This run uses the IHP SG13G2 PDK with a modified .lib file. The gates' delay, capacitance and power values were changed, so the results differ from those of the original IHP SG13G2. The other PDK files (.lef, .gds, wire RC) are unchanged.

**src/rtl/wisc_pkg.sv**
```systemverilog
// Shared definitions for the fetch front end: branch condition encodings,
// fetch FSM states and the default reset program counter.
package wisc_pkg;

    localparam logic [15:0] RESET_PC_DEFAULT = 16'h0000;

    localparam logic [2:0] CCC_NE  = 3'b000;
    localparam logic [2:0] CCC_EQ  = 3'b001;
    localparam logic [2:0] CCC_GT  = 3'b010;
    localparam logic [2:0] CCC_LT  = 3'b011;
    localparam logic [2:0] CCC_GE  = 3'b100;
    localparam logic [2:0] CCC_LE  = 3'b101;
    localparam logic [2:0] CCC_OVF = 3'b110;
    localparam logic [2:0] CCC_ALW = 3'b111;

    typedef enum logic [1:0] {
        FETCH = 2'd0,
        WAIT  = 2'd1,
        HALT  = 2'd2
    } fetch_state_t;

endpackage

```
**src/rtl/adder_pc.sv**
```systemverilog
// 16-bit adder/subtractor used for PC increment and PC-relative branch
// targets. Results wrap modulo 2^16 with no carry or overflow reporting.
module adder_pc (
    input  logic [15:0] i_a,
    input  logic [15:0] i_b,
    input  logic        i_sub,
    output logic [15:0] o_sum
);

    logic [15:0] w_b_eff;

    // Subtraction is done as a + ~b + 1 so a single adder serves both modes
    assign w_b_eff = i_sub ? ~i_b : i_b;
    assign o_sum   = i_a + w_b_eff + {15'd0, i_sub};

endmodule

```
**src/rtl/branch_cond.sv**
```systemverilog
// Evaluates a branch condition code against the current N, Z, V flags.
module branch_cond
    import wisc_pkg::*;
(
    input  logic [2:0] i_ccc,
    input  logic       i_n,
    input  logic       i_z,
    input  logic       i_v,
    output logic       o_taken
);

    // Decode the condition code into a single taken/not-taken decision
    always_comb begin
        o_taken = 1'b0;
        case (i_ccc)
            CCC_NE:  o_taken = ~i_z;
            CCC_EQ:  o_taken = i_z;
            CCC_GT:  o_taken = ~i_z & ~i_n;
            CCC_LT:  o_taken = i_n;
            CCC_GE:  o_taken = i_z | (~i_z & ~i_n);
            CCC_LE:  o_taken = i_n | i_z;
            CCC_OVF: o_taken = i_v;
            CCC_ALW: o_taken = 1'b1;
            default: o_taken = 1'b0;
        endcase
    end

endmodule

```
**src/rtl/pc_fetch_ctrl.sv**
```systemverilog
// Program counter and fetch controller. Holds the PC, requests instructions
// from imem, waits on misses and hazard stalls, applies branch redirects
// (buffering one redirect that arrives while fetch cannot advance) and stops
// permanently at HLT until reset.
module pc_fetch_ctrl
    import wisc_pkg::*;
#(
    parameter logic [15:0] RESET_PC = RESET_PC_DEFAULT
) (
    input  logic        clk,
    input  logic        rst,
    input  logic        stall,
    input  logic        imem_ready,
    input  logic        halt_fetch,
    input  logic        branch_valid,
    input  logic        branch_reg,
    input  logic [2:0]  ccc,
    input  logic        flag_n,
    input  logic        flag_z,
    input  logic        flag_v,
    input  logic [8:0]  imm9,
    input  logic [15:0] br_pc_plus2,
    input  logic [15:0] rs_data,
    output logic [15:0] pc,
    output logic [15:0] pc_plus2,
    output logic        imem_req,
    output logic        flush,
    output logic        halted
);

    fetch_state_t r_state;
    logic [15:0]  r_pc;
    logic [15:0]  r_pend_pc;
    logic         r_pend_vld;
    logic         r_flush;
    logic         r_halted;

    logic         w_cond_true;
    logic         w_taken;
    logic         w_advance;
    logic [15:0]  w_b_offset;
    logic [15:0]  w_b_target;
    logic [15:0]  w_target;

    branch_cond u_branch_cond (
        .i_ccc   (ccc),
        .i_n     (flag_n),
        .i_z     (flag_z),
        .i_v     (flag_v),
        .o_taken (w_cond_true)
    );

    adder_pc u_adder_pc_inc (
        .i_a   (r_pc),
        .i_b   (16'h0002),
        .i_sub (1'b0),
        .o_sum (pc_plus2)
    );

    // imm9 is a halfword offset: sign-extend and shift left by one (pure wiring)
    assign w_b_offset = {{6{imm9[8]}}, imm9, 1'b0};

    adder_pc u_adder_pc_btgt (
        .i_a   (br_pc_plus2),
        .i_b   (w_b_offset),
        .i_sub (1'b0),
        .o_sum (w_b_target)
    );

    // Branch resolution and fetch-advance qualification; HALT ignores all inputs
    always_comb begin
        w_target  = branch_reg ? rs_data : w_b_target;
        w_taken   = branch_valid & w_cond_true & (r_state != HALT);
        w_advance = ((r_state == FETCH) || (r_state == WAIT)) & imem_ready & ~stall;
    end

    // PC, fetch state, pending redirect and status registers
    always_ff @(posedge clk) begin
        if (rst) begin
            r_pc       <= RESET_PC;
            r_state    <= FETCH;
            r_pend_vld <= 1'b0;
            r_pend_pc  <= 16'h0000;
            r_flush    <= 1'b0;
            r_halted   <= 1'b0;
        end else begin
            r_flush <= 1'b0;
            case (r_state)
                HALT: begin
                end
                default: begin
                    if (w_advance) begin
                        r_state <= FETCH;
                        if (w_taken) begin
                            r_pc       <= w_target;
                            r_flush    <= 1'b1;
                            r_pend_vld <= 1'b0;
                        end else if (r_pend_vld) begin
                            r_pc       <= r_pend_pc;
                            r_flush    <= 1'b1;
                            r_pend_vld <= 1'b0;
                        end else if (halt_fetch) begin
                            r_state  <= HALT;
                            r_halted <= 1'b1;
                        end else begin
                            r_pc <= pc_plus2;
                        end
                    end else begin
                        r_state <= imem_ready ? FETCH : WAIT;
                        if (w_taken) begin
                            r_pend_pc  <= w_target;
                            r_pend_vld <= 1'b1;
                        end
                    end
                end
            endcase
        end
    end

    assign pc       = r_pc;
    assign flush    = r_flush;
    assign halted   = r_halted;
    assign imem_req = (r_state != HALT);

endmodule

```
**config.mk**
```make
export PLATFORM = ihp-sg13g2
export DESIGN_NAME = pc_fetch_ctrl
export DESIGN_NICKNAME = d
export VERILOG_FILES = /design/src/rtl/wisc_pkg.sv /design/src/rtl/adder_pc.sv /design/src/rtl/branch_cond.sv /design/src/rtl/pc_fetch_ctrl.sv
export SDC_FILE = /design/constraint.sdc
export NUM_CORES = 1
export LEC_CHECK = 0
export ABC_AREA = 1
export BUFFER_PORTS_ARGS = -buffer_cell sg13g2_buf_4
export CORE_UTILIZATION = 45
export CTS_CLUSTER_DIAMETER = 50
export CTS_CLUSTER_SIZE = 5
export DETAILED_ROUTE_END_ITERATION = 16
export LIB_FILES = /design/modified/sg13g2_stdcell_typ_1p20V_25C.lib
export PLACE_DENSITY_LB_ADDON = 0.12
export SYNTH_ARGS = -nofsm -noshare
export SYNTH_HDL_FRONTEND = slang
export SYNTH_HIERARCHICAL = 1
export SYNTH_SLANG_ARGS = --single-unit
```
**constraint.sdc**
```tcl
create_clock -name clk -period 2.6 [get_ports clk]
set_input_delay 0.39 -clock clk [delete_from_list [all_inputs] [get_ports clk]]
set_output_delay 0.39 -clock clk [all_outputs]
set_load 0.03 [all_outputs]
```
**ihp-sg13g2_excerpts/config.mk**
```make
# Some lines of ihp-sg13g2/config.mk
# A value set with ?= is a default, which the design's own settings replace.
export DONT_USE_CELLS += \
sg13g2_lgcp_1 \
sg13g2_sighold \
sg13g2_slgcp_1 \
sg13g2_dfrbp_2
export MIN_ROUTING_LAYER    ?= Metal2
export MAX_ROUTING_LAYER    ?= Metal5
```
**ihp-sg13g2_excerpts/tech.lef**
```lef
# Some lines of ihp-sg13g2/lef/sg13g2_tech.lef
LAYER Metal1
  TYPE ROUTING ;
  DIRECTION HORIZONTAL ;
  PITCH 0.42 ;
  WIDTH 0.16 ;
END Metal1
LAYER Metal2
  TYPE ROUTING ;
  DIRECTION VERTICAL ;
  PITCH 0.48 ;
  WIDTH 0.20 ;
END Metal2
LAYER Metal3
  TYPE ROUTING ;
  DIRECTION HORIZONTAL ;
  PITCH 0.42 ;
  WIDTH 0.20 ;
END Metal3
LAYER Metal4
  TYPE ROUTING ;
  DIRECTION VERTICAL ;
  PITCH 0.48 ;
  WIDTH 0.20 ;
END Metal4
LAYER Metal5
  TYPE ROUTING ;
  DIRECTION HORIZONTAL ;
  PITCH 0.42 ;
  WIDTH 0.20 ;
END Metal5
# Some lines of ihp-sg13g2/lef/sg13g2_stdcell.lef
SITE CoreSite
  CLASS CORE ;
  SIZE 0.48 BY 3.78 ;
END CoreSite
```
**ihp-sg13g2_excerpts/setRC.tcl**
```tcl
# Some lines of ihp-sg13g2/setRC.tcl
# Resistance in kohm and capacitance in pF, per um of wire. Final timing uses extracted values instead.
set_layer_rc -layer Metal2 -resistance 2.53519E-03 -capacitance 1.69121E-04
set_layer_rc -layer Metal3 -resistance 1.54329E-03 -capacitance 1.82832E-04
set_layer_rc -layer Metal4 -resistance 6.31424E-04 -capacitance 1.66454E-04
set_layer_rc -layer Metal5 -resistance 6.84051E-04 -capacitance 8.57431E-05
set_wire_rc -signal -resistance 2.07259E-03 -capacitance 1.73072E-04
set_wire_rc -clock -resistance 2.48603E-03 -capacitance 1.44812E-04
```
**ihp-sg13g2_excerpts/modified/cells.lib**
```liberty
/* Modified .lib (not the original IHP SG13G2 values) */
/* Excerpt of the modified library that the flow read. It holds, for a selection of cell families,
   the type with the most instances after synthesis (run 1). It also covers part of the worst setup
   path after layout (run 1). Delay tables are given for some arcs of that path, cut to the rows and
   columns near its slews and loads. Where several tables fit an arc's edges, the slowest sets its
   delay; tables that set no delay on this path are left out. The other tables are samples, cut to
   their first index points. Other cells, attributes and tables are omitted. */
/* /design/modified/sg13g2_stdcell_typ_1p20V_25C.lib (modified) */
library (sg13g2_stdcell_typ_1p20V_25C) {
  delay_model : table_lookup;
  capacitive_load_unit (1,pf);
  leakage_power_unit : "1pW";
  time_unit : "1ns";
  voltage_unit : "1V";
  input_threshold_pct_fall : 50;
  input_threshold_pct_rise : 50;
  nom_voltage : 1.2;
  output_threshold_pct_fall : 50;
  output_threshold_pct_rise : 50;
  slew_lower_threshold_pct_fall : 20;
  slew_lower_threshold_pct_rise : 20;
  slew_upper_threshold_pct_fall : 80;
  slew_upper_threshold_pct_rise : 80;
  power_lut_template (POWER_7x7ds1) {
    variable_1 : input_transition_time;
    variable_2 : total_output_net_capacitance;
  }
  lu_table_template (TIMING_DELAY_7x7ds1) {
    variable_1 : input_net_transition;
    variable_2 : total_output_net_capacitance;
  }
  power_lut_template (passive_POWER_7x1ds1) {
    variable_1 : input_transition_time;
  }
  cell (sg13g2_a21oi_1) {
    area : 9.072;
    cell_leakage_power : 112.187;
    pin (Y) {
      direction : "output";
      function : "!((A1*A2)+B1)";
      max_capacitance : 0.3;
      timing () {
        related_pin : "A1";
        timing_sense : negative_unate;
        timing_type : combinational;
        cell_rise (TIMING_DELAY_7x7ds1) {
          index_1 ("0.0186, 0.0966, 0.174");
          index_2 ("0.001, 0.0234");
          values ( \
            "0.0572304, 0.218018", \
            "0.0886303, 0.257618", \
            "0.105819, 0.290911" \
          );
        }
      }
    }
    pin (A1) {
      direction : "input";
      capacitance : 0.00397837;
    }
    pin (A2) {
      direction : "input";
      capacitance : 0.00402533;
    }
    pin (B1) {
      direction : "input";
      capacitance : 0.00379934;
    }
  }
  cell (sg13g2_buf_1) {
    area : 7.2576;
    pin (X) {
      direction : "output";
      function : "A";
      max_capacitance : 0.3;
      timing () {
        related_pin : "A";
        timing_sense : positive_unate;
        timing_type : combinational;
        cell_rise (TIMING_DELAY_7x7ds1) {
          index_1 ("0.0186, 0.0966, 0.174");
          index_2 ("0.001, 0.0234");
          values ( \
            "0.0482099, 0.111856", \
            "0.0804851, 0.144751", \
            "0.100674, 0.165656" \
          );
        }
      }
    }
    pin (A) {
      direction : "input";
      capacitance : 0.00285187;
    }
  }
  cell (sg13g2_buf_2) {
    area : 9.072;
    cell_leakage_power : 272.317;
    pin (X) {
      direction : "output";
      function : "A";
      max_capacitance : 0.6;
    }
    pin (A) {
      direction : "input";
      capacitance : 0.00330027;
    }
  }
  cell (sg13g2_buf_4) {
    area : 14.5152;
    pin (X) {
      direction : "output";
      function : "A";
      max_capacitance : 1.2;
      timing () {
        related_pin : "A";
        timing_sense : positive_unate;
        timing_type : combinational;
        cell_rise (TIMING_DELAY_7x7ds1) {
          index_1 ("0.174, 0.3294, 0.6408");
          index_2 ("0.001, 0.0936");
          values ( \
            "0.137807, 0.214694", \
            "0.180436, 0.262528", \
            "0.242886, 0.333308" \
          );
        }
      }
    }
    pin (A) {
      direction : "input";
      capacitance : 0.00466471;
    }
  }
  cell (sg13g2_dfrbpq_1) {
    area : 48.9888;
    cell_leakage_power : 525.831;
    pin (Q) {
      direction : "output";
      function : "IQ";
      max_capacitance : 0.3;
    }
    pin (CLK) {
      direction : "input";
      capacitance : 0.00301895;
      internal_power () {
        rise_power (passive_POWER_7x1ds1) {
          index_1 ("0.0186, 0.0966, 0.174");
          values ( \
            "0.00872697, 0.0084218, 0.00844265" \
          );
        }
      }
    }
    pin (D) {
      direction : "input";
      capacitance : 0.00154739;
    }
    pin (RESET_B) {
      direction : "input";
      capacitance : 0.00554446;
    }
    ff (IQ,IQN) {
      clear : "RESET_B'";
      clocked_on : "CLK";
      next_state : "D";
    }
  }
  cell (sg13g2_dfrbpq_2) {
    area : 50.8032;
    pin (Q) {
      direction : "output";
      function : "IQ";
      max_capacitance : 0.6;
      timing () {
        related_pin : "CLK";
        timing_sense : non_unate;
        timing_type : rising_edge;
        cell_rise (TIMING_DELAY_7x7ds1) {
          index_1 ("0.0186, 0.0966");
          index_2 ("0.001, 0.0468");
          values ( \
            "0.205999, 0.294271", \
            "0.252184, 0.340446" \
          );
        }
      }
    }
    pin (CLK) {
      direction : "input";
      capacitance : 0.00302918;
    }
    pin (D) {
      direction : "input";
      capacitance : 0.00155138;
    }
    pin (RESET_B) {
      direction : "input";
      capacitance : 0.00559248;
    }
    ff (IQ,IQN) {
      clear : "RESET_B'";
      clocked_on : "CLK";
      next_state : "D";
    }
  }
  cell (sg13g2_inv_1) {
    area : 5.4432;
    cell_leakage_power : 106.475;
    pin (Y) {
      direction : "output";
      function : "!(A)";
      max_capacitance : 0.3;
      timing () {
        related_pin : "A";
        timing_sense : negative_unate;
        timing_type : combinational;
        cell_rise (TIMING_DELAY_7x7ds1) {
          index_1 ("0.0186, 0.0966, 0.174");
          index_2 ("0.001, 0.0234");
          values ( \
            "0.0320809, 0.132439", \
            "0.0621401, 0.198711", \
            "0.0771565, 0.251207" \
          );
        }
      }
    }
    pin (A) {
      direction : "input";
      capacitance : 0.00309685;
    }
  }
  cell (sg13g2_nand2_1) {
    area : 7.2576;
    cell_leakage_power : 95.8698;
    pin (Y) {
      direction : "output";
      function : "!(A*B)";
      max_capacitance : 0.3;
      internal_power () {
        related_pin : "B";
        rise_power (POWER_7x7ds1) {
          index_1 ("0.0186, 0.0966");
          index_2 ("0.001, 0.0234");
          values ( \
            "0.00170715, 0.00183627", \
            "0.00157364, 0.00171714" \
          );
        }
      }
    }
    pin (A) {
      direction : "input";
      capacitance : 0.00352083;
    }
    pin (B) {
      direction : "input";
      capacitance : 0.00363331;
    }
  }
  cell (sg13g2_nand2_2) {
    area : 10.8864;
    pin (Y) {
      direction : "output";
      function : "!(A*B)";
      max_capacitance : 0.6;
      timing () {
        related_pin : "B";
        timing_sense : negative_unate;
        timing_type : combinational;
        cell_fall (TIMING_DELAY_7x7ds1) {
          index_1 ("0.0186, 0.0966, 0.174");
          index_2 ("0.001, 0.0468");
          values ( \
            "0.036223, 0.14384", \
            "0.0619439, 0.183765", \
            "0.0763844, 0.217839" \
          );
        }
      }
    }
    pin (A) {
      direction : "input";
      capacitance : 0.00682178;
    }
    pin (B) {
      direction : "input";
      capacitance : 0.00697002;
    }
  }
  cell (sg13g2_nand3_1) {
    area : 9.072;
    pin (Y) {
      direction : "output";
      function : "!(A*B*C)";
      max_capacitance : 0.3;
      timing () {
        related_pin : "B";
        timing_sense : negative_unate;
        timing_type : combinational;
        cell_fall (TIMING_DELAY_7x7ds1) {
          index_1 ("0.0186, 0.0966, 0.174");
          index_2 ("0.001, 0.0234, 0.039");
          values ( \
            "0.05758, 0.203734, 0.304176", \
            "0.085645, 0.24091, 0.341858", \
            "0.104152, 0.27498, 0.37769" \
          );
        }
      }
    }
    pin (A) {
      direction : "input";
      capacitance : 0.00351332;
    }
    pin (B) {
      direction : "input";
      capacitance : 0.00367158;
    }
    pin (C) {
      direction : "input";
      capacitance : 0.00363459;
    }
  }
  cell (sg13g2_nor2_1) {
    area : 7.2576;
    cell_leakage_power : 160.872;
    pin (Y) {
      direction : "output";
      function : "!(A+B)";
      max_capacitance : 0.3;
      timing () {
        related_pin : "A";
        timing_sense : negative_unate;
        timing_type : combinational;
        cell_rise (TIMING_DELAY_7x7ds1) {
          index_1 ("0.0186, 0.0966");
          index_2 ("0.001, 0.0234");
          values ( \
            "0.0637608, 0.262834", \
            "0.0997281, 0.310141" \
          );
        }
      }
    }
    pin (A) {
      direction : "input";
      capacitance : 0.00349678;
    }
    pin (B) {
      direction : "input";
      capacitance : 0.00335692;
    }
  }
  cell (sg13g2_o21ai_1) {
    area : 9.072;
    cell_leakage_power : 235.55;
    pin (Y) {
      direction : "output";
      function : "!((A1+A2)*B1)";
      max_capacitance : 0.3;
      timing () {
        related_pin : "A1";
        timing_sense : negative_unate;
        timing_type : combinational;
        cell_rise (TIMING_DELAY_7x7ds1) {
          index_1 ("0.0186, 0.0966");
          index_2 ("0.001, 0.0234");
          values ( \
            "0.090236, 0.301896", \
            "0.12872, 0.345643" \
          );
        }
      }
    }
    pin (A1) {
      direction : "input";
      capacitance : 0.00387728;
    }
    pin (A2) {
      direction : "input";
      capacitance : 0.00384169;
    }
    pin (B1) {
      direction : "input";
      capacitance : 0.00369107;
    }
  }
  cell (sg13g2_or2_1) {
    area : 9.072;
    cell_leakage_power : 135.576;
    pin (X) {
      direction : "output";
      function : "(A+B)";
      max_capacitance : 0.3;
      timing () {
        related_pin : "A";
        timing_sense : positive_unate;
        timing_type : combinational;
        cell_rise (TIMING_DELAY_7x7ds1) {
          index_1 ("0.0186, 0.0966, 0.174");
          index_2 ("0.001, 0.0234");
          values ( \
            "0.0851137, 0.184735", \
            "0.141231, 0.241642", \
            "0.17742, 0.279145" \
          );
        }
      }
    }
    pin (A) {
      direction : "input";
      capacitance : 0.00330813;
    }
    pin (B) {
      direction : "input";
      capacitance : 0.00307814;
    }
  }
  cell (sg13g2_tiehi) {
    area : 7.2576;
    cell_leakage_power : 105.68;
    pin (L_HI) {
      direction : "output";
      function : "1";
    }
  }
  cell (sg13g2_xor2_1) {
    area : 14.5152;
    cell_leakage_power : 353;
    pin (X) {
      direction : "output";
      function : "(A^B)";
      max_capacitance : 0.3;
      timing () {
        related_pin : "B";
        timing_sense : positive_unate;
        timing_type : combinational;
        when : "!A";
        cell_rise (TIMING_DELAY_7x7ds1) {
          index_1 ("0.0186, 0.0966, 0.174");
          index_2 ("0.001, 0.0234");
          values ( \
            "0.0958193, 0.260284", \
            "0.135905, 0.30315", \
            "0.163159, 0.330501" \
          );
        }
      }
      internal_power () {
        related_pin : "B";
        rise_power (POWER_7x7ds1) {
          index_1 ("0.0186, 0.0966");
          index_2 ("0.001, 0.0234");
          values ( \
            "0.00586302, 0.00551756", \
            "0.00528805, 0.00524224" \
          );
        }
      }
    }
    pin (A) {
      direction : "input";
      capacitance : 0.00626234;
    }
    pin (B) {
      direction : "input";
      capacitance : 0.00559781;
    }
  }
}
```
(results with the modified .lib)
# Word level (Yosys, flattened, before mapping)
# Cells that the tools add are included.
[op_classes]
addsub = 2
n_eq_ne = 11
n_mux = 14
n_bitwise = 14
reduce_logical = 9
[op_table]
columns = ["cell", "count"]
rows = [
  ["2-to-1 mux 16 bit", 4],
  ["adder 16 bit", 1],
  ["adder 16 x 2 -> 16 bit (second input constant)", 1],
  ["== test 3 bit (second input constant)", 4],
  ["2-to-1 mux 2 bit", 4],
  ["one-hot mux 1 bit (8 select lines)", 1],
  ["inverter 1 bit", 7],
  ["== test 3 x 2 -> 1 bit (second input constant)", 2],
  ["AND reduction 3 bit", 2],
  ["bitwise AND 1 bit", 5],
  ["2-to-1 mux 1 bit", 5],
  ["AND reduction 5 bit", 1],
  ["== test 3 x 1 -> 1 bit (second input constant)", 1],
  ["logical NOT 3 bit", 1],
  ["inequality test 3 x 1 -> 1 bit (second input constant)", 1],
  ["OR reduction 3 bit", 1],
  ["== test 2 x 1 -> 1 bit (second input constant)", 1],
  ["== test 2 bit (second input constant)", 1],
  ["logical NOT 2 bit", 1],
  ["inequality test 2 bit (second input constant)", 1],
  ["OR 1 bit", 2],
  ["AND reduction 2 bit", 1],
  ["nonzero test 2 bit", 1],
  ["logical OR 1 bit", 1],
]
[totals]
register_bits = 37
inputBits = 54

# Longest topological paths before layout
# Gate-level depths: netlist (run 1).
[depth]
depth_word = 8
mapped_depth = 31

# Cells and area by module
# The synthesis (run 1) kept the hierarchy.
[by_module_without_submodules]
columns = ["module", "n_inst", "cells_each", "area_each_um2", "seq_area_each_um2"]
rows = [
  ["pc_fetch_ctrl", 1, 354, 4222.1, 1812.6],
  ["adder_pc (u_adder_pc_inc)", 1, 140, 1339.0, 0.0],
  ["adder_pc (u_adder_pc_btgt)", 1, 131, 1293.7, 0.0],
  ["branch_cond", 1, 18, 157.9, 0.0],
]

# Least setup slack after synthesis (run 1)
# No wires, ideal clock.
[synth_timing]
path_type = "flip-flop to flip-flop"
startpoint = "reg r_pc[1], in the netlist pc[1]"
endpoint = "reg r_pc[12], in the netlist pc[12]"
setup_ns = 0.159
t_arrival_ns = 2.362
t_required_ns = 2.441
slack_ns = 0.078
stages_incl_launch_ff = 25
period_less_slack_ns = 2.522
path_cell_list = "dfrbpq_1 > nand3_1 > nand2_1 > nand2_1 > nand2_2 > nand2_2 > nand2_2 > nand2_2 > nand2_2 > nand2_2 > nand2_2 > nand3_1 > nand2_2 > nand2_2 > nand2_2 > nand3_1 > nand2_2 > a21oi_1 > nor2b_1 > nand2_1 > nand2_1 > nand2_1 > nand2_1 > nor2_1 > nor2_1"
[synth_between]
elab_chain_cells = 4
[synth_lines]
columns = ["element", "line_no", "source"]
rows = [
  ["from (decl)", "pc_fetch_ctrl.sv:32", "logic [15:0] r_pc;"],
  ["from (signal assigned)", "pc_fetch_ctrl.sv:95", "r_pc <= w_target;"],
  ["from (signal assigned)", "pc_fetch_ctrl.sv:99", "r_pc <= r_pend_pc;"],
  ["from (signal assigned)", "pc_fetch_ctrl.sv:106", "r_pc <= pc_plus2;"],
  ["adder 16 x 2 -> 16 bit", "adder_pc.sv:14", "assign o_sum = i_a + w_b_eff + {15'd0, i_sub};"],
  ["named net pc_plus2[12]", "pc_fetch_ctrl.sv:25", "output logic [15:0] pc_plus2,"],
  ["2-to-1 mux 16 bit", "pc_fetch_ctrl.sv:102", "end else if (halt_fetch) begin"],
  ["2-to-1 mux 16 bit", "pc_fetch_ctrl.sv:98", "end else if (r_pend_vld) begin"],
  ["2-to-1 mux 16 bit", "pc_fetch_ctrl.sv:94", "if (w_taken) begin"],
]
# The timed path passes the listed nets, and every way through them passes these cells. The select of a mux whose other input is x is not followed.
# A chain may end at the register's enable or synchronous reset.

# Worst setup path in the final report (run 1)
[layout_timing]
startpoint = "reg r_pc[1], in the netlist pc[1]"
endpoint = "out pc_plus2[4]"
[layout_between]
elab_chain_cells = 1
[layout_lines]
columns = ["element", "line_no"]
rows = [
  ["adder 16 x 2 -> 16 bit", "adder_pc.sv:14"],
  ["to (decl)", "pc_fetch_ctrl.sv:25"],
]
# No other way between the ends.

# The excerpt's cells in the synthesized netlist (run 1)
[synth_cells_by_type]
columns = ["cell", "count", "area_um2"]
rows = [
  ["nand2_1", 300, 2177.3],
  ["inv_1", 47, 255.8],
  ["xor2_1", 45, 653.2],
  ["nor2_1", 39, 283.0],
  ["nand2_2", 38, 413.7],
  ["dfrbpq_1", 37, 1812.6],
  ["a21oi_1", 24, 217.7],
  ["nand3_1", 24, 217.7],
  ["or2_1", 16, 145.2],
  ["buf_2", 11, 99.8],
  ["buf_1", 6, 43.5],
  ["buf_4", 1, 14.5],
  ["o21ai_1", 1, 9.1],
  ["tiehi", 1, 7.3],
  ["types not in the excerpt (13)", 53, 662.3],
  ["total", 643, 7012.7],
]

# Worst setup path after layout (run 1), arc by arc
# Loads are pin plus wire capacitance. Wire resistance can move a delay away from a plain table lookup.
[layout_launch]
path_type = "flip-flop to output port"
launch_clk_at_ns = 0.2298
[layout_path_arcs]
columns = ["cell", "pins", "edge_in_out", "wire_delay_in_ns", "input_slew_ns", "fanout", "output_load_pF", "cell_delay_ns"]
rows = [
  ["dfrbpq_2", "CLK->Q", "rise->rise", 0.0000, 0.0421, 2, 0.0135, 0.2440],
  ["nand3_1", "B->Y", "rise->fall", 0.0002, 0.0503, 2, 0.0162, 0.1707],
  ["nand2_2", "B->Y", "fall->rise", 0.0003, 0.1654, 2, 0.0125, 0.0929],
  ["nand2_2", "B->Y", "rise->fall", 0.0002, 0.0674, 1, 0.0076, 0.0690],
  ["nand2_2", "A->Y", "fall->rise", 0.0001, 0.0673, 2, 0.0140, 0.0594],
  ["nand2_2", "A->Y", "rise->fall", 0.0001, 0.0489, 1, 0.0075, 0.0554],
  ["nand2_2", "A->Y", "fall->rise", 0.0001, 0.0577, 2, 0.0132, 0.0547],
  ["buf_1", "A->X", "rise->rise", 0.0001, 0.0456, 1, 0.0057, 0.0727],
  ["buf_1", "A->X", "rise->rise", 0.0001, 0.0321, 1, 0.0039, 0.0622],
  ["buf_1", "A->X", "rise->rise", 0.0000, 0.0254, 1, 0.0052, 0.0630],
  ["buf_1", "A->X", "rise->rise", 0.0000, 0.0298, 1, 0.0038, 0.0607],
  ["buf_1", "A->X", "rise->rise", 0.0000, 0.0247, 1, 0.0046, 0.0608],
  ["buf_1", "A->X", "rise->rise", 0.0000, 0.0274, 1, 0.0070, 0.0688],
  ["buf_1", "A->X", "rise->rise", 0.0001, 0.0364, 1, 0.0049, 0.0667],
  ["buf_1", "A->X", "rise->rise", 0.0000, 0.0291, 1, 0.0096, 0.0771],
  ["buf_1", "A->X", "rise->rise", 0.0002, 0.0465, 1, 0.0078, 0.0792],
  ["buf_1", "A->X", "rise->rise", 0.0001, 0.0401, 1, 0.0087, 0.0789],
  ["buf_1", "A->X", "rise->rise", 0.0001, 0.0431, 1, 0.0043, 0.0676],
  ["buf_1", "A->X", "rise->rise", 0.0000, 0.0270, 1, 0.0069, 0.0683],
  ["buf_1", "A->X", "rise->rise", 0.0001, 0.0359, 1, 0.0085, 0.0766],
  ["xor2_1", "B->X", "rise->rise", 0.0001, 0.0423, 2, 0.0161, 0.2192],
  ["buf_4", "A->X", "rise->rise", 0.0002, 0.2183, 1, 0.0335, 0.1772],
]
[layout_path_end]
t_arrival_ns = 2.2775
t_required_ns = 2.2100
slack_ns = -0.0675

(results with the modified .lib)
==> results of run 1 <==
==> logic make-up (layout without fill, tap and decap cells) <==
logic type | Yosys count | count (layout) | share of synthesized area [%]
other | 2 | 61 | 0.207
and+or+nand+nor | 442 | 442 | 49.9
DFF | 37 | 37 | 25.8
buffers and inverters | 74 | 231 | 7.74
AOI/OAI and AO/OA | 25 | 25 | 3.23
xor gates and xnor gates | 63 | 63 | 13.0
==> area by class of cell <==
cell class	instances	area share [%]
clock buffers	9	1.40
clock inverters	3	0.175
inverters	53	3.36
multi-input cells	530	50.9
flip-flops and latches	37	19.4
tie cells	61	4.74
repair buffers	166	20.0
==> timing repair <==
item | 4_1_cts | 5_1_grt
setup buffers | 22 | 37
pin swaps | 5 | 19
hold buffers | 0 | 0
resized for setup | 4 | 34
endpoints found under the hold margin | 0 | 0
endpoints found under the setup margin | 4 | 12
==> layout by cell type, fill, tap and decap left out, drive strengths merged, types with 3 or more instances in the layout <==
cell	count
buf	175
nand2b	17
tiehi	39
nand3	24
xor2	45
tielo	22
inv	56
xnor2	18
or2	17
nor2	41
nor2b	3
dfrbpq	37
a21oi	24
nand2	338
==> state kept, by name, indices dropped and copies added, names as in the netlist <==
signal      flops
halted          1
flush           1
r_state         2
r_pend_pc      16
r_pend_vld      1
pc             16
==> metrics by stage <==
stage | cells | TNS, ns | instance area [um^2] | util, % | worst slack, ns
6_report | 859 | -0.143 | 9350 | 62.2 | -0.0675
5_1_grt | 859 | -1.87 | 9350 | 62.2 | -0.299
4_1_cts | 829 | 0 | 9000 | 59.8 | 0.00104
3_5_place_dp | 795 | -0.0329 | 8680 | 57.7 | -0.0310
3_3_place_gp | 795 | 0 | 8680 | 57.7 | 0.0326
2_1_floorplan | 702 | 0 | 7440 | - | 0.0781
==> worst max-delay path, stage by stage, from the launching register on <==
cell	delay, ns
dfrbpq_2	0.24
nand3_1	0.17
nand2_2	0.09
nand2_2	0.07
nand2_2	0.06
nand2_2	0.06
nand2_2	0.05
buf_1	0.07
buf_1	0.06
buf_1	0.06
buf_1	0.06
buf_1	0.06
buf_1	0.07
buf_1	0.07
buf_1	0.08
buf_1	0.08
buf_1	0.08
buf_1	0.07
buf_1	0.07
buf_1	0.08
xor2_1	0.22
buf_4	0.18
==> cell usage after synthesis <==
cell | n | area (um^2)
nand2b_2 | 4 | 58.1
nor2_1 | 39 | 283
dfrbpq_1 | 37 | 1810
a21oi_1 | 24 | 218
buf_8 | 3 | 70.8
nand3_1 | 24 | 218
nand2_2 | 38 | 414
tielo | 1 | 7.26
inv_4 | 1 | 10.9
xor2_1 | 45 | 653
nand2b_1 | 13 | 118
nor2b_1 | 3 | 27.2
nand3b_1 | 1 | 12.7
inv_1 | 47 | 256
or2_2 | 1 | 10.9
nand2_1 | 300 | 2180
o21ai_1 | 1 | 9.07
inv_8 | 1 | 18.1
nor3_2 | 1 | 16.3
xnor2_1 | 18 | 261
inv_2 | 4 | 29.0
or2_1 | 16 | 145
buf_1 | 6 | 43.5
tiehi | 1 | 7.26
buf_2 | 11 | 99.8
buf_4 | 1 | 14.5
nor2_2 | 2 | 21.8
==> layer usage <==
metal	vias to the layer above	part of all wire, %	wire length (um)
Metal2	1699	53	7660
Metal4	0	2.1	300
Metal3	54	45	6460
Metal5	-	0	0
Metal1	2323	-	-
==> report_power, final <==
group | switching (mW) | internal, mW
Combinational | 0.491 | 0.286
Clock | 0.139 | 0.0968
Sequential | 0.0237 | 0.648
==> how the worst min path moves through the flow <==
| stage | end | slack [ns] | depth (start not counted) |
|---|---|---|---|
| 2_1_floorplan | r_pend_pc[0] | 0.36 | 2 |
| 3_3_place_gp | r_pend_pc[4] | 0.37 | 2 |
| 3_5_place_dp | r_pend_pc[12] | 0.38 | 2 |
| 4_1_cts | r_pend_pc[8] | 0.31 | 2 |
| 5_1_grt | r_pend_pc[15] | 0.31 | 2 |
| 6_report | r_pend_pc[15] | 0.32 | 2 |
==> results.md, run 1 <==
* Outcome: complete, but fails checks
* Failing checks: setup timing
* Port Buf Inserts at 88
* Area of the multi-input gates at 4750 um^2
* Synthesis Warnings at 6
* Die H at 160 um
* Pwr dens at 180 nW/um^2
* First-pass GRT wire length at approximately 23000 um
* Crit end category: output pin
* #FFs+latches synth at 37
* Tap cells at 0
* Final WS setup at -0.0675 ns
* Die Span X at between 150 and 200 um
* Detailed Route Iter0 Violations at 163
* CTS tree: built
* Final setup vio count at 4
* Final period util at 103%
* Final Power at 1.69 mW
* Skew-Pair Late Insertion Delay at roughly 0.23 ns
* CORE AREA at 15000 um^2
* Root Driver: buf_4
* RSZ-0062 raised after global routing: true
* Routing usage on Metal2 at 18.4%
* Post-Synthesis Cells at between 600 and 700
* Ant. Diodes at 0
* Area grow syn2layout at 33.3%
* H-tree depth at 3
* GRT Metal3 Usage at 12.4%
* Num rows at 32
* CP Max Fanout at 2
* Via/cell ratio at approximately 4.7
* Worst reg2reg path depth at 27
* P_leak at 677 nW
* # nets final at 912
* Total CTS buffers at 9
* Setup crit start kind: flip-flop
* Hold WC Path Type: in -> reg
* Critical Path Source: pc[1]
* Clock sink count at 37
* Maxcap violations at 0
* Max-slew violations at 0
* CP endpoint: pc_plus2[4]
* Worst Path Required at 2.21 ns
* Max_slew headroom at a little under nine tenths
* Post-synthesis cell area at 7010 um^2
* Largest net degree at the start of global routing at 18
* Die area at 25500 um^2
* Share of layout cells above drive strength 1 at 21.8%
* Syn Area/Cell at 10.9 um^2
* Clock slew seen by the registers of the worst setup and hold paths at 0.04 ns
* Metal4 Track Usage GR at 0%
* TritonRoute pass-1 iters at 4
* Drt total wl at 14400 um
* Fmax at 375 MHz
* Hold slack final at around 0.32 ns
* Fillers at around 880
* Hold Startpoint: rst
* Final antenna-violating net count at 0
* Total track usage at 7.54%
* Gpl congestion at 0.518
* Max IR drop VDD at 6.87 mV
* IO Pins at 89
* DR vias at 4076
* CP arrival at ~2.3 ns
* Least-Margin Pin Slew at around 0.37 ns
* Worst r2r src: pc[1]
* Clock skew at 0.00560 ns
* Storage element area at 1820 um^2
* Synth cell types at 27
* Grt total ovfl at 0
* Reg2reg setup slack at 0.08 ns
* WL/cell at approximately 17 um
* Vias in the first global route at 4048
* Busiest grt layer: Metal2
* Antenna violations before repair at 0
* Register area share after synthesis at 25.8%
* Hold Fails Final Rpt at 0
* Clk buf depth at 2
* Initial Util at 46.6%
* Post-DP HPWL at 11500 um
* Max-fanout violation count at 0
* R2r endpoint: pc[15]
* # DRC at 0
* Tmin final at 2.67 ns
* Critical path class: reg -> out
No activity file was read; power rests on OpenSTA's default activity.
==> inputs of run 2 (changes only) <==
--- a/config.mk
+++ b/config.mk
@@ -7,6 +7,7 @@
 export LEC_CHECK = 0
 export ABC_AREA = 1
 export BUFFER_PORTS_ARGS = -buffer_cell sg13g2_buf_4
+export CORE_MARGIN = 20
 export CORE_UTILIZATION = 45
 export CTS_CLUSTER_DIAMETER = 50
 export CTS_CLUSTER_SIZE = 5
@@ -15,5 +16,5 @@
 export PLACE_DENSITY_LB_ADDON = 0.12
 export SYNTH_ARGS = -nofsm -noshare
 export SYNTH_HDL_FRONTEND = slang
-export SYNTH_HIERARCHICAL = 1
 export SYNTH_SLANG_ARGS = --single-unit
+export TNS_END_PERCENT = 20
(results with the modified .lib)
==> run 2 against run 1 <==
Largest power group is now registers. The run still ends with setup timing unresolved. First-iteration DRC count down 20%. Synthesized cell count decreased by 36%. Non-clock buffer count fell by 21.
==> results.md, run 2 <==
* Final period util at 101% (-1.7 points)
* Clock skew at 0.00643 ns (+0.000829 ns)
* Clk buf depth at 2 (unchanged)
* Hold_buf cts at 0 (unchanged)
* Synth cell count leaders: 80 x nand2_1, 66 x inv_1, 54 x a21oi_1
* Failing checks: setup timing
* Crit end category: output pin
* Most common cell on crit path: buf_1
* Max-fanout violation count at 0 (unchanged)
* Post-synthesis cell area at 5080 um^2 (-28%)
* Storage element area at 1820 um^2 (+0.10%)
* Detailed Route Iter0 Violations at 131 (-20%)
* Register share of total power at 52.1% (+12 points)
* Clock slew seen by the registers of the worst setup and hold paths at 0.04 ns (about the same)
* TritonRoute pass-1 iters at 4 (unchanged)
* Synth top area cells: dfrbpq_1 36%, nand2_1 11%, a21oi_1 9.6%
* IO Pins at 89 (unchanged)
* CP arrival at 2.23 ns (-0.05 ns)
* Ant. Diodes at 0 (unchanged)
* Clock power share at 21.6% (+7.6 points)
* Main flop type after synthesis: dfrbpq_1
* First-pass GRT wire length at 19000 um (-17%)
* Final antenna-violating net count at 0 (unchanged)
* Max IR drop VDD at 2.71 mV (-61%)
* Cell with the most instances after synthesis: nand2_1
* Final WS setup at -0.0225 ns (+0.0451 ns)
* Vias in the first global route at 3041 (-25%)
* Critical Path Slowest Stage Cell: dfrbpq_2
* Fillers at 611 (-31%)
* Biggest area consumer among synthesized cells: dfrbpq_1
* Num rows at 27 (-16%)
* Via/cell ratio at 5.10 (+7.5%)
* Maxcap violations at 0 (unchanged)
* Antenna violations before repair at 0 (unchanged)
* Outcome: complete, but fails checks
* Fmax at 381 MHz (+1.7%)
* Max_slew headroom at 87.0% (+1.7 points)
* Buffers & Inverters on Critical Path at 16 (+2)
* CTS tree: built
* Root Driver: buf_4
* Synthesis Warnings at 1 (-5)
* Final setup TNS at -0.0225 ns (+0.121 ns)
* Max-slew violations at 0 (unchanged)
* Die Span X at 146 um (-8.5%)
* Worst path cell trace: nand2_2, nor2_2, nand2_2, nor2_2, buf_1, buf_1, buf_1, buf_1, buf_1, buf_2, buf_2, buf_1, buf_1, buf_2, buf_2, buf_1, buf_1, buf_1, buf_1, xnor2_1, buf_4
* Skew-Pair Late Insertion Delay at 0.23 ns (about the same)
* Setup crit start kind: flip-flop
* Post-DP HPWL at 9770 um (-15%)
* Register area share after synthesis at 35.7% (+9.8 points)
* CORE AREA at 10800 um^2 (-28%)
* Least-Margin Pin Slew at 0.325 ns (-0.0417 ns)
* Share of the synthesized area in the top cell type at 35.7% (+4.6 points)
* Gpl congestion at 0.515 (-0.54%)
* Grt total ovfl at 0 (unchanged)
* Hold WC Path Type: reg -> reg
* Tap cells at 0 (unchanged)
* Die area at 21400 um^2 (-16%)
* Area of the multi-input gates at 2780 um^2 (-41%)
* P_leak at 445 nW (-34%)
* Synth cell types at 26 (-3.7%)
* Tmin final at 2.62 ns (-0.0451 ns)
* P_sw at 0.389 mW (-40%)
* Total track usage at 7.72% (+0.18 points)
* Worst Path Required at 2.21 ns (about the same)
* Largest delay contributor family on the critical path: buffers and inverters
* Port Buf Inserts at 88 (unchanged)
* DR vias at 3025 (-26%)
* # nets final at 642 (-30%)
* Share of layout cells above drive strength 1 at 21.1% (-0.69 points)
* Die H at 146 um (-8.5%)
* Post-Synthesis Cells at 414 (-36%)
* Drt total wl at 12000 um (-17%)
* RSZ-0062 raised after global routing: true
* Final setup vio count at 1 (-3)
* H-tree depth at 3 (unchanged)
* Largest net degree at the start of global routing at 9 (-9)
* Total CTS buffers at 9 (unchanged)
* Pwr dens at 180 nW/um^2 (-0.22%)
* Area grow syn2layout at 40.0%
* Reg2reg setup slack at 0.12 ns (+0.04 ns)
* Critical path class: reg -> out
* Crit-path max cell delay at 0.24 ns (about the same)
* Initial Util at 46.9% (+0.31 points)
* Most common cell after layout, fill and taps aside: buf_4
* # DRC at 0 (unchanged)
* #FFs+latches synth at 37 (unchanged)
* Gate power share at 26.4% (-20 points)
* Clock sink count at 37 (unchanged)
* Hold Fails Final Rpt at 0 (unchanged)
* Syn Area/Cell at 12.3 um^2 (+13%)
* Sw Share at 30.4% (-8.4 points)
* Internal Pwr Total at 0.891 mW (-14%)
* WL/cell at 20.2 um (+21%)
* Core Util, Final at 65.7% (+3.6 points)
* CP Max Fanout at 2 (unchanged)
* Most frequent cells in the layout: 97 x buf_4, 75 x nand2_1, 65 x inv_1
==> run 2: cell count changes after synthesis, sizes merged, moves of 17 or more <==
cell,change
nand2,-252
o21ai,+37
a21oi,+30
xor2,-30
nor2,-25
or2,-17
==> run 2: layout make-up <==
type,count,share of cell area (%)
Clock buffer,16,2.63
Timing Repair Buffer,145,23.9
Tie cell,37,3.77
Sequential cell,37,25.5
Multi-Input combinational cell,292,39.1
Inverter,66,5.07
==> run 2: metrics by stage <==
| step | cells | cell area, um^2 | power (mW) | hold WS (ns) | worst slack, ns |
|---|---|---|---|---|---|
| 2_1_floorplan | 450 | 5350 | 0.883 | 0.362 | 0.0272 |
| 5_1_grt | 593 | 7120 | 1.35 | 0.399 | -0.203 |
| 3_3_place_gp | 546 | 6680 | 0.999 | 0.379 | 0.0616 |
| 4_1_cts | 591 | 7070 | 1.28 | 0.392 | -0.0351 |
| 6_report | 593 | 7120 | 1.28 | 0.393 | -0.0225 |
| 3_5_place_dp | 546 | 6680 | 1.01 | 0.383 | -0.0485 |
==> run 2: timing repair <==
item / in CTS / in global routing
setup buffers: 29 / 4
setup endpoints to repair: 2 / 14
resized for setup: 0 / 10
pin swaps: 6 / 5
==> run 2: worst min-delay path, stage by stage, from the launching register on <==
cell	delay, ns
dfrbpq_1	0.22
inv_1	0.06
a21oi_1	0.07
==> run 2: path summary, 6_finish.rpt <==
check                    start           end  cells after the start
setup / recovery         pc[1]   pc_plus2[6]                     21
hold reg to reg   r_pend_pc[1]  r_pend_pc[1]                      2
hold / removal    r_pend_pc[1]  r_pend_pc[1]                      2
setup reg to reg         pc[1]         pc[6]                     24
==> run 2: cell families after synthesis <==
family | share of synthesized area [%]
muxes | 0.714
DFF | 35.7
xor gates and xnor gates | 9.71
AOI/OAI and AO/OA | 19.3
and+or+nand+nor | 24.7
buffers and inverters | 9.78
other | 0.143
==> run 2: per-layer routing <==
metal   vias up  wire length (um)  track usage [%]
Metal1     1664                 -                -
Metal2     1306              6780             20.5
Metal3       55              4900             11.5
Metal4        0               324           0.0431
Metal5        -                 0                0
==> run 2: power groups by stage <==
stage | clock network [mW] | logic [mW] | registers (mW)
floorplan | 0 | 0.198 | 0.685
global placement | 0 | 0.325 | 0.674
detailed placement | 0 | 0.332 | 0.675
CTS | 0.283 | 0.336 | 0.667
global route | 0.304 | 0.375 | 0.669
finish | 0.276 | 0.337 | 0.667
